`src/rtl/line_writer.sv`:
```
// Line writer: packs accepted char-pair beats into char memory and commits one
// {len, start} pointer entry per line. Define LINE_WRITER_OVERFLOW_EN for sticky overflow on exhaustion.
module line_writer #(
  parameter int unsigned LINES   = 16,
  parameter logic [7:0]  MEM_TOP = 8'hFE
) (
  input  logic        clk,
  input  logic        rst,
  input  logic        in_valid,
  output logic        in_ready,
  input  logic [7:0]  in_lhs,
  input  logic [7:0]  in_rhs,
  input  logic        in_last,
  output logic        mem_we,
  output logic [7:0]  mem_addr,
  output logic [15:0] mem_din,
  output logic        ptr_we,
  output logic [7:0]  ptr_addr,
  output logic [15:0] ptr_din,
  output logic        done,
  output logic        overflow
);

  typedef enum logic [1:0] {IDLE, FILL, COMMIT, DONE} state_t;

  state_t state, state_nx;

`ifdef LINE_WRITER_OVERFLOW_EN
  // Extra bit lets the free pointer sit one past MEM_TOP to mark exhaustion.
  logic [8:0] free, free_nx;
`else
  logic [7:0] free, free_nx;
`endif
  logic [7:0] start, start_nx;
  logic [7:0] len, len_nx;
  logic [7:0] line;
  logic       accept;
  logic       room;
  logic       last_beat;

  always_comb begin
    in_ready = (state == IDLE) || (state == FILL);
    done     = (state == DONE);
    accept   = in_valid && in_ready;
`ifdef LINE_WRITER_OVERFLOW_EN
    room     = (free <= {1'b0, MEM_TOP});
    free_nx  = room ? free + 9'd1 : free;
`else
    room     = 1'b1;
    free_nx  = (free == MEM_TOP) ? '0 : free + 8'd1;
`endif
    start_nx  = (state == IDLE) ? free[7:0] : start;
    len_nx    = room ? len + 8'd1 : len;
    last_beat = in_last || (len_nx == 8'hFF);
  end

  always_comb begin
    state_nx = state;
    case (state)
      IDLE, FILL: if (accept) state_nx = last_beat ? COMMIT : FILL;
      COMMIT:     state_nx = ({1'b0, line} + 9'd1 == 9'(LINES)) ? DONE : IDLE;
      DONE:       state_nx = DONE;
      default:    state_nx = IDLE;
    endcase
  end

  always_ff @(posedge clk or posedge rst) begin
    if (rst) state <= IDLE;
    else     state <= state_nx;
  end

  // Pointer entry is registered at the last beat's acceptance so ptr_we lands
  // in the COMMIT cycle alongside that beat's mem_we.
  always_ff @(posedge clk or posedge rst) begin
    if (rst) begin
      free     <= '0;
      start    <= '0;
      len      <= '0;
      line     <= '0;
      mem_we   <= 1'b0;
      mem_addr <= 8'hFF;
      mem_din  <= '0;
      ptr_we   <= 1'b0;
      ptr_addr <= '0;
      ptr_din  <= '0;
    end else begin
      mem_we <= 1'b0;
      ptr_we <= 1'b0;
      if (accept) begin
        start <= start_nx;
        len   <= len_nx;
        if (room) begin
          mem_we   <= 1'b1;
          mem_addr <= free[7:0];
          mem_din  <= {in_lhs, in_rhs};
          free     <= free_nx;
        end
        if (last_beat) begin
          ptr_we   <= 1'b1;
          ptr_addr <= line;
          ptr_din  <= {len_nx, start_nx};
        end
      end
      if (state == COMMIT) begin
        line <= line + 8'd1;
        len  <= '0;
      end
    end
  end

`ifdef LINE_WRITER_OVERFLOW_EN
  always_ff @(posedge clk or posedge rst) begin
    if (rst)                  overflow <= 1'b0;
    else if (accept && !room) overflow <= 1'b1;
  end
`else
  assign overflow = 1'b0;
`endif

endmodule

```
`config.mk`:
```
export PLATFORM = asap7
export DESIGN_NAME = line_writer
export DESIGN_NICKNAME = d
export VERILOG_FILES = /design/src/rtl/line_writer.sv
export SDC_FILE = /design/constraint.sdc
export NUM_CORES = 1
export LEC_CHECK = 0
export BUFFER_PORTS_ARGS = -buffer_cell BUFx4_ASAP7_75t_R
export CAP_MARGIN = 40
export CORE_MARGIN = 1.5
export CORE_UTILIZATION = 57
export CORNER = TC
export CTS_CLUSTER_SIZE = 14
export DETAILED_ROUTE_END_ITERATION = 8
export PLACE_DENSITY = 0.91
export SLEW_MARGIN = 25
export SYNTH_ARGS = -nofsm -noshare
export SYNTH_HDL_FRONTEND = slang
export SYNTH_SLANG_ARGS = --single-unit
```
`constraint.sdc`:
```
# times in ps, capacitances in fF
create_clock -name clk -period 420 [get_ports clk]
set_input_delay 21 -clock clk [delete_from_list [all_inputs] [get_ports clk]]
set_output_delay 21 -clock clk [all_outputs]
set_load 3 [all_outputs]
```
==> run metrics, run 1 <==
max-cap viol count 0; leakage 48.6 nW; Post-CTS Resized 0; DRT iter0 DRCs 78; clock tree from TritonCTS built; worst path required time 467 ps; most frequent cell after synthesis DFFASRHQNx1; effective utilization at floorplan 58.1%; endpoint type of the worst setup path flop; source-to-sink clock delay at the later pin of the worst-skew pair 67 ps; Routability Congestion roughly 0.54; share of async-settable or async-resettable flops after synthesis 100%; final critical path time including I/O delays and setup about 370 ps; post-detail-place hpwl 816 µm; die outline area between 150 and 200 µm²; final standard cell count with taps included and fillers excluded 628; Global Route Usage Sum 8.10%; clock root cell BUFx2; worst-case clock skew 6.67 ps; pwr dens approximately 16,000 mW/mm²; worst setup path category flop to flop; top fanout value on the critical path 14; status completed; number of global-route vias before repair between 3,000 and 4,000; number of buffers inserted for hold repair after clock tree synthesis 19; layout cell share with drive strength beyond 1 between 30% and 40%; count of pins on the block boundary 73; Sink Count 84; Overflow after GRT 0; clock slew at the register clock pins of the worst setup and hold paths 39 ps; count of nets left with antenna violations after detail routing 0; setup TNS 0 ps; buffers inserted during post-CTS setup optimization 0; final routed wire length divided by cell count between 1.5 and 2 µm; final period utilization 89.2%; #FFs+latches synth 84; Fmax 2.67 GHz; number of setup violations in the final report 0; largest cells by area after synthesis DFFASRHQNx1 (54%), INVx1 (5.2%), OA21x2 (4.9%); Avg Cell Area, Syn 0.153 µm²; maximum number of pins on one net before global-route repair 56; start point of the critical path state[1]; end point of the critical path ptr_addr[3]; via-per-instance ratio roughly 6.5; Yosys warning count 1; type of the tightest min-delay check input pin to async pin; proportion of netlist area held by the largest area contributor 54.3%; synthesized cell area 58.6 µm²; H-tree Lvls 3; Yosys cell types 27; number of max-slew violations in the final report 0; number of instances in the synthesized netlist approximately 380; worst max-slew margin expressed relative to the limit 44.4%; Critical R2R Capture ptr_addr[3]; global-route wire length before repair ~1900 µm; Worst Setup Slack, final 45.5 ps; number of clock buffers inserted by TritonCTS 9; drc violations 0; endpoints failing hold 0; count of port buffers added during placement slightly above 70; transition time at the pin with the least slew margin 178 ps; Layout fillers 455; cell taking the most area after synthesis DFFASRHQNx1; start of the worst register-to-register path state[1]; y dimension of the die 13.1 µm; total power consumption of the routed design 1.14 mW; number of placed cells counting well taps 592; final layout net count 569; core box area around 100 µm²; Startpoint Class flop; unrepaired setup endpoints after global routing false; maximum buffer depth of the clock tree 2; maximum resistive drop on vdd 5690 µV; DP Worst Slack 53.6 ps; Final Routed Wirelength ~1100 µm; Area growth, synth to finish 24.4%; sequential area share after synthesis 54.3%; commonest cells in the synthesized netlist DFFASRHQNx1 (84), INVx1 (70), OA21x2 (28); arrival time at the worst endpoint 421 ps; number of cells on the worst reg-to-reg path 5; num rows 37; most frequently used flop master after synthesis DFFASRHQNx1; total via count in the routed design 4,070; ant diodes 0; R2R setup slack 46 ps; die outline width approximately 13 µm; number of iterations in the first detailed-routing pass 4
## power by group
group          switching [mW]  internal (mW)  leakage [nW]
clock                  0.0771         0.0525          1.70
sequential             0.0859          0.377          14.7
combinational           0.263          0.283          32.2
total                   0.426          0.713          48.6
## worst min path at each step
stage	from	endpoint	slack [ps]	cells past startpoint
2_1_floorplan	in_last	ptr_din[12]	40	2
3_3_place_gp	mem_addr[0]	mem_addr[0]	58	1
3_5_place_dp	mem_addr[0]	mem_addr[0]	58	1
4_1_cts	in_last	ptr_din[12]	1	4
5_1_grt	in_lhs[0]	mem_din[8]	1	4
6_report	rst	mem_din[0]	7	3
## routing by layer
| metal | wire length [µm] | GRT usage (%) | vias to the layer above |
|---|---|---|---|
| M6 | 0 | 0 | 0 |
| M3 | 572 | 16.5 | 337 |
| M1 | - | - | 1496 |
| M5 | 34 | 2.36 | 0 |
| M4 | 137 | 2.61 | 47 |
| M7 | 0 | 0 | - |
| M2 | 375 | 18.1 | 2190 |
## cell type report
class | instances | area (µm²) | area share [%]
clock inverter | 3 | 0.219 | 0.300
tie | 85 | 3.72 | 5.10
sequential | 84 | 31.8 | 43.7
inverter | 71 | 3.18 | 4.36
tap | 74 | 2.16 | 2.96
timing repair buffer | 95 | 9.05 | 12.4
multi-input combinational | 203 | 21.4 | 29.4
clock buffer | 13 | 1.28 | 1.76
## state kept, by name, indices dropped and copies added (netlist names)
name,flops
free,8
len,8
line,8
mem_addr,8
mem_din,16
mem_we,1
ptr_addr,8
ptr_din,16
ptr_we,1
start,8
state,2
## layout by cell type (no fill, tap or decap), types with 5 or more instances in the layout
| cell | instances |
|---|---|
| OR3x1 | 10 |
| DFFASRHQNx1 | 84 |
| AO22x2 | 9 |
| TIEHIx1 | 84 |
| OA21x2 | 28 |
| OR4x1 | 11 |
| BUFx4 | 71 |
| BUFx2 | 30 |
| AO21x1 | 15 |
| AOI21x1 | 16 |
| XNOR2x2 | 5 |
| NAND2x1 | 22 |
| XOR2x2 | 8 |
| AND3x1 | 11 |
| OA211x2 | 23 |
| OR2x2 | 23 |
| OAI21x1 | 10 |
| INVx1 | 69 |
## critical path, stage by stage (launching register included)
cell	delay, ps
DFFASRHQNx1	93
NAND2x1	74
OR5x1	75
OA21x2	59
INVx4	31
AOI21x1	18
## metrics by stage
stage / area (µm²) / utilization (%) / hold slack (ps)
finish: 72.9 / 72.2 / 6.59
global route: 72.9 / 72.2 / 1.45
CTS: 72.8 / 72.2 / 1.04
detailed placement: 69.9 / 69.3 / 58.5
global placement: 69.9 / 69.3 / 58.1
floorplan: 62.2 / - / 40.0
## kinds of logic (layout without fill, tap and decap cells)
kind of cell	after synthesis	count (layout)	synth area share (%)
AOI/OAI and AO/OA	102	102	19.3
buffers and inverters	95	182	8.96
and+or+nand+nor	88	88	13.7
DFF	84	84	54.3
xor gates and xnor gates	13	13	3.56
other	2	85	0.149
Note: power is estimated with default switching activity, not from simulation.
==> run 2: changes to the inputs <==
--- a/config.mk
+++ b/config.mk
@@ -7,7 +7,6 @@
 export LEC_CHECK = 0
 export BUFFER_PORTS_ARGS = -buffer_cell BUFx4_ASAP7_75t_R
 export CAP_MARGIN = 40
-export CORE_MARGIN = 1.5
 export CORE_UTILIZATION = 57
 export CORNER = TC
 export CTS_CLUSTER_SIZE = 14
==> run 2 against run 1 <==
Effect of this change: via count increased by 2.1%; clock power decreased by 5%; non-clock buffer count increased by 14; hold slack improved by 0.73 ps; clock skew increased by 0.095 ps; combinational power increased by 1%; final cell count increased by 2.2%; largest cell class unchanged.
==> run metrics, run 2 (same netlist as run 1, synthesis figures left out) <==
maximum buffer depth of the clock tree 2 (unchanged); DP Worst Slack 60.4 ps (+6.75 ps); y dimension of the die 12.1 µm (-7.6%); die outline width 12.1 µm (-7.6%); Fmax 2.70 GHz (+1.2%); Critical R2R Capture ptr_addr[1]; post-detail-place hpwl 789 µm (-3.3%); number of setup violations in the final report 0 (unchanged); Routability Congestion 0.535 (-0.46%); core box area 101 µm² (unchanged); worst setup path category flop to flop; buffers inserted during post-CTS setup optimization 0 (unchanged); clock slew at the register clock pins of the worst setup and hold paths 41 ps (+2 ps); die outline area 147 µm² (-15%); H-tree Lvls 3 (unchanged); DRT iter0 DRCs 134 (+72%); Overflow after GRT 0 (unchanged); hold path cells 4; endpoint type of the worst setup path flop; Global Route Usage Sum 9.54% (+1.4 points); clock root cell BUFx2; Area growth, synth to finish 26.0%; launch instance of the worst min-delay path in_rhs[2]; final critical path time including I/O delays and setup 370 ps (-4.46 ps); maximum number of pins on one net before global-route repair 46 (-18%); clock tree from TritonCTS built; status completed; Sink Count 84 (unchanged); maximum resistive drop on vdd 5410 µV (-4.9%); endpoints failing hold 0 (unchanged); number of iterations in the first detailed-routing pass 4 (unchanged); leakage 49.4 nW (+1.8%); Startpoint Class flop; setup TNS 0 ps (unchanged); ant diodes 0 (unchanged); number of max-slew violations in the final report 0 (unchanged); worst-case clock skew 6.76 ps (+0.0946 ps); largest registers mem_din: 16 flops, ptr_din: 16 flops; global-route wire length before repair 1830 µm (-2.0%); start of the worst register-to-register path state[1]; count of nets left with antenna violations after detail routing 0 (unchanged); pwr dens 15,400 mW/mm² (-1.6%); source-to-sink clock delay at the later pin of the worst-skew pair 69 ps (+2 ps); layout cell share with drive strength beyond 1 40.0% (+1.5 points); Worst Setup Slack, final 50.0 ps (+4.46 ps); drc violations 0 (unchanged); R2R setup slack 50 ps (+4 ps); number of cells on the worst reg-to-reg path 6 (+1); max-cap viol count 0 (unchanged); type of the tightest min-delay check input pin to flop; number of global-route vias before repair 3,799 (-0.21%); Final Routed Wirelength 1140 µm (+1.5%); final routed wire length divided by cell count 1.77 µm (-0.70%); top fanout value on the critical path 15 (+1); count of port buffers added during placement 71 (unchanged); worst path required time 468 ps (about the same); most frequent cells in the layout DFFASRHQNx1 (84), TIEHIx1 (84), BUFx4 (71); transition time at the pin with the least slew margin 159 ps (-18.9 ps); arrival time at the worst endpoint 418 ps (-3 ps); final period utilization 88.1% (-1.1 points); worst max-slew margin expressed relative to the limit 50.3% (+5.9 points); effective utilization at floorplan 58.1% (unchanged); Post-CTS Resized 0 (unchanged); via-per-instance ratio 6.47 (-0.11%); number of clock buffers inserted by TritonCTS 9 (unchanged); count of pins on the block boundary 73 (unchanged); final layout net count 583 (+2.5%); hold endpoint mem_din[2]; unrepaired setup endpoints after global routing false; total via count in the routed design 4,156 (+2.1%); num rows 37 (unchanged); number of buffers inserted for hold repair after clock tree synthesis 21 (+2)
==> run 2: how the worst max path moves through the flow <==
stage	depth (start not counted)	end	slack [ps]	from
2_1_floorplan	1	mem_addr[0]	66	rst
5_1_grt	6	ptr_addr[4]	37	state[1]
3_5_place_dp	6	ptr_addr[0]	60	state[1]
3_3_place_gp	6	ptr_addr[4]	70	state[1]
6_report	6	ptr_addr[1]	50	state[1]
4_1_cts	6	ptr_addr[0]	56	state[1]
==> run 2: critical path: stages, from the launching register on <==
cell,delay (ps)
DFFASRHQNx1,64
BUFx3,28
NAND2x1,63
OR5x1,79
OA21x2,60
INVx4,31
AOI21x1,18
==> run 2: power breakdown <==
group,leakage [nW],total (mW),internal (mW),switching (mW)
clock,1.48,0.123,0.0396,0.0835
sequential,14.7,0.459,0.377,0.0823
combinational,33.3,0.553,0.286,0.267
==> run 2: layout make-up <==
cell class | instances | area, µm²
Multi-Input combinational cell | 203 | 21.4
Fill cell | 464 | 27.1
Sequential cell | 84 | 31.8
Clock inverter | 5 | 0.423
Timing Repair Buffer | 109 | 10.2
Tie cell | 85 | 3.72
Inverter | 71 | 3.16
Tap cell | 74 | 2.16
Clock buffer | 11 | 0.933
==> run 2: through the flow <==
stage | utilization [%] | instance area [µm²] | hold WS [ps] | power, mW | std cells
final | 73.2 | 73.8 | 7.32 | 1.14 | 642
after global routing | 73.2 | 73.8 | 0.192 | 1.18 | 642
after CTS | 72.4 | 73.0 | 3.62 | 1.13 | 631
after detailed placement | 69.5 | 70.1 | 60.7 | 1.01 | 594
after global placement | 69.5 | 70.1 | 59.6 | 1.00 | 594
after floorplan | - | 62.2 | 40.0 | 0.860 | 467
==> run 2: layer usage <==
layer	vias to the layer above	track usage, %	routed length, µm
M7	-	0	0
M5	0	3.56	39
M6	0	0	0
M2	2254	21.9	386
M4	48	2.61	133
M1	1524	-	-
M3	330	19.0	578
==> run 3: changes to the inputs <==
==> constraint.sdc (replaced) <==
# times in ps, capacitances in fF
create_clock -name clk -period 400 [get_ports clk]
set_input_delay 20 -clock clk [delete_from_list [all_inputs] [get_ports clk]]
set_output_delay 20 -clock clk [all_outputs]
set_load 3 [all_outputs]
==> run 3 against run 2 <==
Effect of this change: routed wire length is 1.8% lower; combinational power increased by 4.0%; final cell count down 2.0%.
==> run metrics, run 3 (same netlist as run 1, synthesis figures left out) <==
R2R setup slack 58 ps (+8 ps); post-placement cell area 70.2 µm² (about the same); global-route wire length before repair 1840 µm (+0.60%); total via count in the routed design 4,123 (-0.79%); count of pins on the block boundary 73 (unchanged); num rows 37 (unchanged); chain of cells forming the critical path OR4x1 -> OR5x1 -> OA21x2 -> INVx4; maximum resistive drop on vdd 5930 µV (+9.5%); Post-CTS Resized 0 (unchanged); wire length on M4 128 µm (-3.8%); worst setup path category flop to flop; number of global-route vias before repair 3,758 (-1.1%); worst path required time 445 ps (-24 ps); Fmax 2.93 GHz (+8.3%); Startpoint Class flop; largest registers mem_din: 16 flops, ptr_din: 16 flops; number of max-slew violations in the final report 0 (unchanged); source-to-sink clock delay at the later pin of the worst-skew pair 67 ps (-2 ps); core box area 101 µm² (unchanged); die outline area 147 µm² (unchanged); worst max-slew margin expressed relative to the limit 51.0% (+0.69 points); cell family contributing the most delay on the critical path simple AND/OR/NAND/NOR gates; clock tree from TritonCTS built; ant diodes 0 (unchanged); max-cap viol count 0 (unchanged); final period utilization 85.4% (-2.7 points); total buffers and inverters traversed by the critical path 1 (-1); endpoint type of the worst setup path flop; post-layout instance area 73.0 µm² (-1.1%); die outline width 12.1 µm (unchanged); maximum buffer depth of the clock tree 2 (unchanged); CP max stage cell DFFASRHQNx1; clock slew at the register clock pins of the worst setup and hold paths 36 ps (-5 ps); most frequent cells in the layout DFFASRHQNx1 (84), TIEHIx1 (84), BUFx4 (71); final routed wire length divided by cell count 1.78 µm (+0.27%); Routability Congestion 0.554 (+3.4%); H-tree Lvls 3 (unchanged); clock root cell BUFx2; maximum number of pins on one net before global-route repair 46 (unchanged); layout cell share with drive strength beyond 1 38.6% (-1.4 points); number of cells on the worst reg-to-reg path 4 (-2); post-detail-place hpwl 800 µm (+1.4%); final critical path time including I/O delays and setup 342 ps (-28.2 ps); Sink Count 84 (unchanged); highest routed metal layer M5; routed length on M2 388 µm (+0.52%); status completed; Critical R2R Capture ptr_we; number of setup violations in the final report 0 (unchanged); count of port buffers added during placement 71 (unchanged); unrepaired setup endpoints after global routing false; count of nets left with antenna violations after detail routing 0 (unchanged); drc violations 0 (unchanged); number of clock buffers inserted by TritonCTS 9 (unchanged); type of the tightest min-delay check input pin to async pin; fraction of the core area covered by cells at the end of the flow 72.3% (-0.84 points); worst-case clock skew 7.01 ps (+0.241 ps); start of the worst register-to-register path len[2]; y dimension of the die 12.1 µm (unchanged); arrival time at the worst endpoint 386 ps (-32 ps); DRT iter0 DRCs 123 (-8.2%); effective utilization at floorplan 58.1% (unchanged); pwr dens 16,300 mW/mm² (+6.2%); Overflow after GRT 0 (unchanged); top fanout value on the critical path 14 (-1); Final Routed Wirelength 1120 µm (-1.8%); leakage 48.7 nW (-1.5%); Global Route Usage Sum 9.50% (-0.040 points); Area growth, synth to finish 24.5%; final layout net count 572 (-1.9%); setup TNS 0 ps (unchanged); via-per-instance ratio 6.55 (+1.3%); delay of the slowest cell on the worst path 94 ps (+16 ps); transition time at the pin with the least slew margin 157 ps (-2.22 ps); M3 Wirelength 570 µm (-1.4%); number of iterations in the first detailed-routing pass 3 (-1); endpoints failing hold 0 (unchanged)
-- run 3: changes by cell type in the layout (fill, tap and decap cells not counted) --
cell | previous run | this run
BUFx8 | 0 | 2
INVx3 | 2 | 1
BUFx2 | 42 | 30
INVx5 | 1 | 0
BUFx6f | 1 | 0
BUFx3 | 5 | 7
INVx4 | 3 | 1
-- run 3: stage by stage --
| stage | hold slack, ps | instances | power (mW) | worst slack (ps) |
|---|---|---|---|---|
| finish | 4.59 | 629 | 1.19 | 58.2 |
| global placement | 58.8 | 595 | 1.05 | 75.1 |
| CTS | 2.33 | 628 | 1.19 | 59.6 |
| detailed placement | 61.0 | 595 | 1.06 | 68.8 |
| floorplan | 39.0 | 467 | 0.903 | 47.1 |
| global route | 1.69 | 629 | 1.23 | 50.1 |
-- run 3: what timing repair did --
| item | 4_1_cts | 5_1_grt |
|---|---|---|
| setup buffers | 0 | 0 |
| hold endpoints to repair | 50 | 1 |
| hold buffers | 19 | 1 |
-- run 3: power breakdown --
part | total, mW | switching, mW | internal, mW
clock | 0.131 | 0.0777 | 0.0531
sequential | 0.485 | 0.0892 | 0.396
combinational | 0.575 | 0.277 | 0.298
total | 1.19 | 0.444 | 0.748
-- run 3: layout make-up --
class	instances	area [µm²]
fill	475	27.9
tie	85	3.72
clock buffer	13	1.28
clock inverter	1	0.0729
sequential	84	31.8
timing repair buffer	98	9.32
inverter	71	3.16
multi-input combinational	203	21.4
tap	74	2.16
-- run 3: per-layer routing --
metal / global-route usage [%] / vias to the layer above
M7: 0 / -
M6: 0 / 0
M5: 2.81 / 0
M4: 2.74 / 45
M3: 19.4 / 343
M2: 21.8 / 2235
M1: - / 1500
-- run 3: worst min-delay path, delay by kind of cell --
family,cells,cell delay (ps)
buffers and inverters,3,93
-- run 3: how the worst max path moves through the flow --
stage / start / end / slack, ps / cells past startpoint
2_1_floorplan: rst / mem_addr[0] / 47 / 1
3_3_place_gp: len[2] / ptr_we / 75 / 4
3_5_place_dp: len[2] / ptr_din[15] / 69 / 5
4_1_cts: len[2] / ptr_we / 60 / 4
5_1_grt: len[2] / ptr_din[10] / 50 / 5
6_report: len[2] / ptr_we / 58 / 4
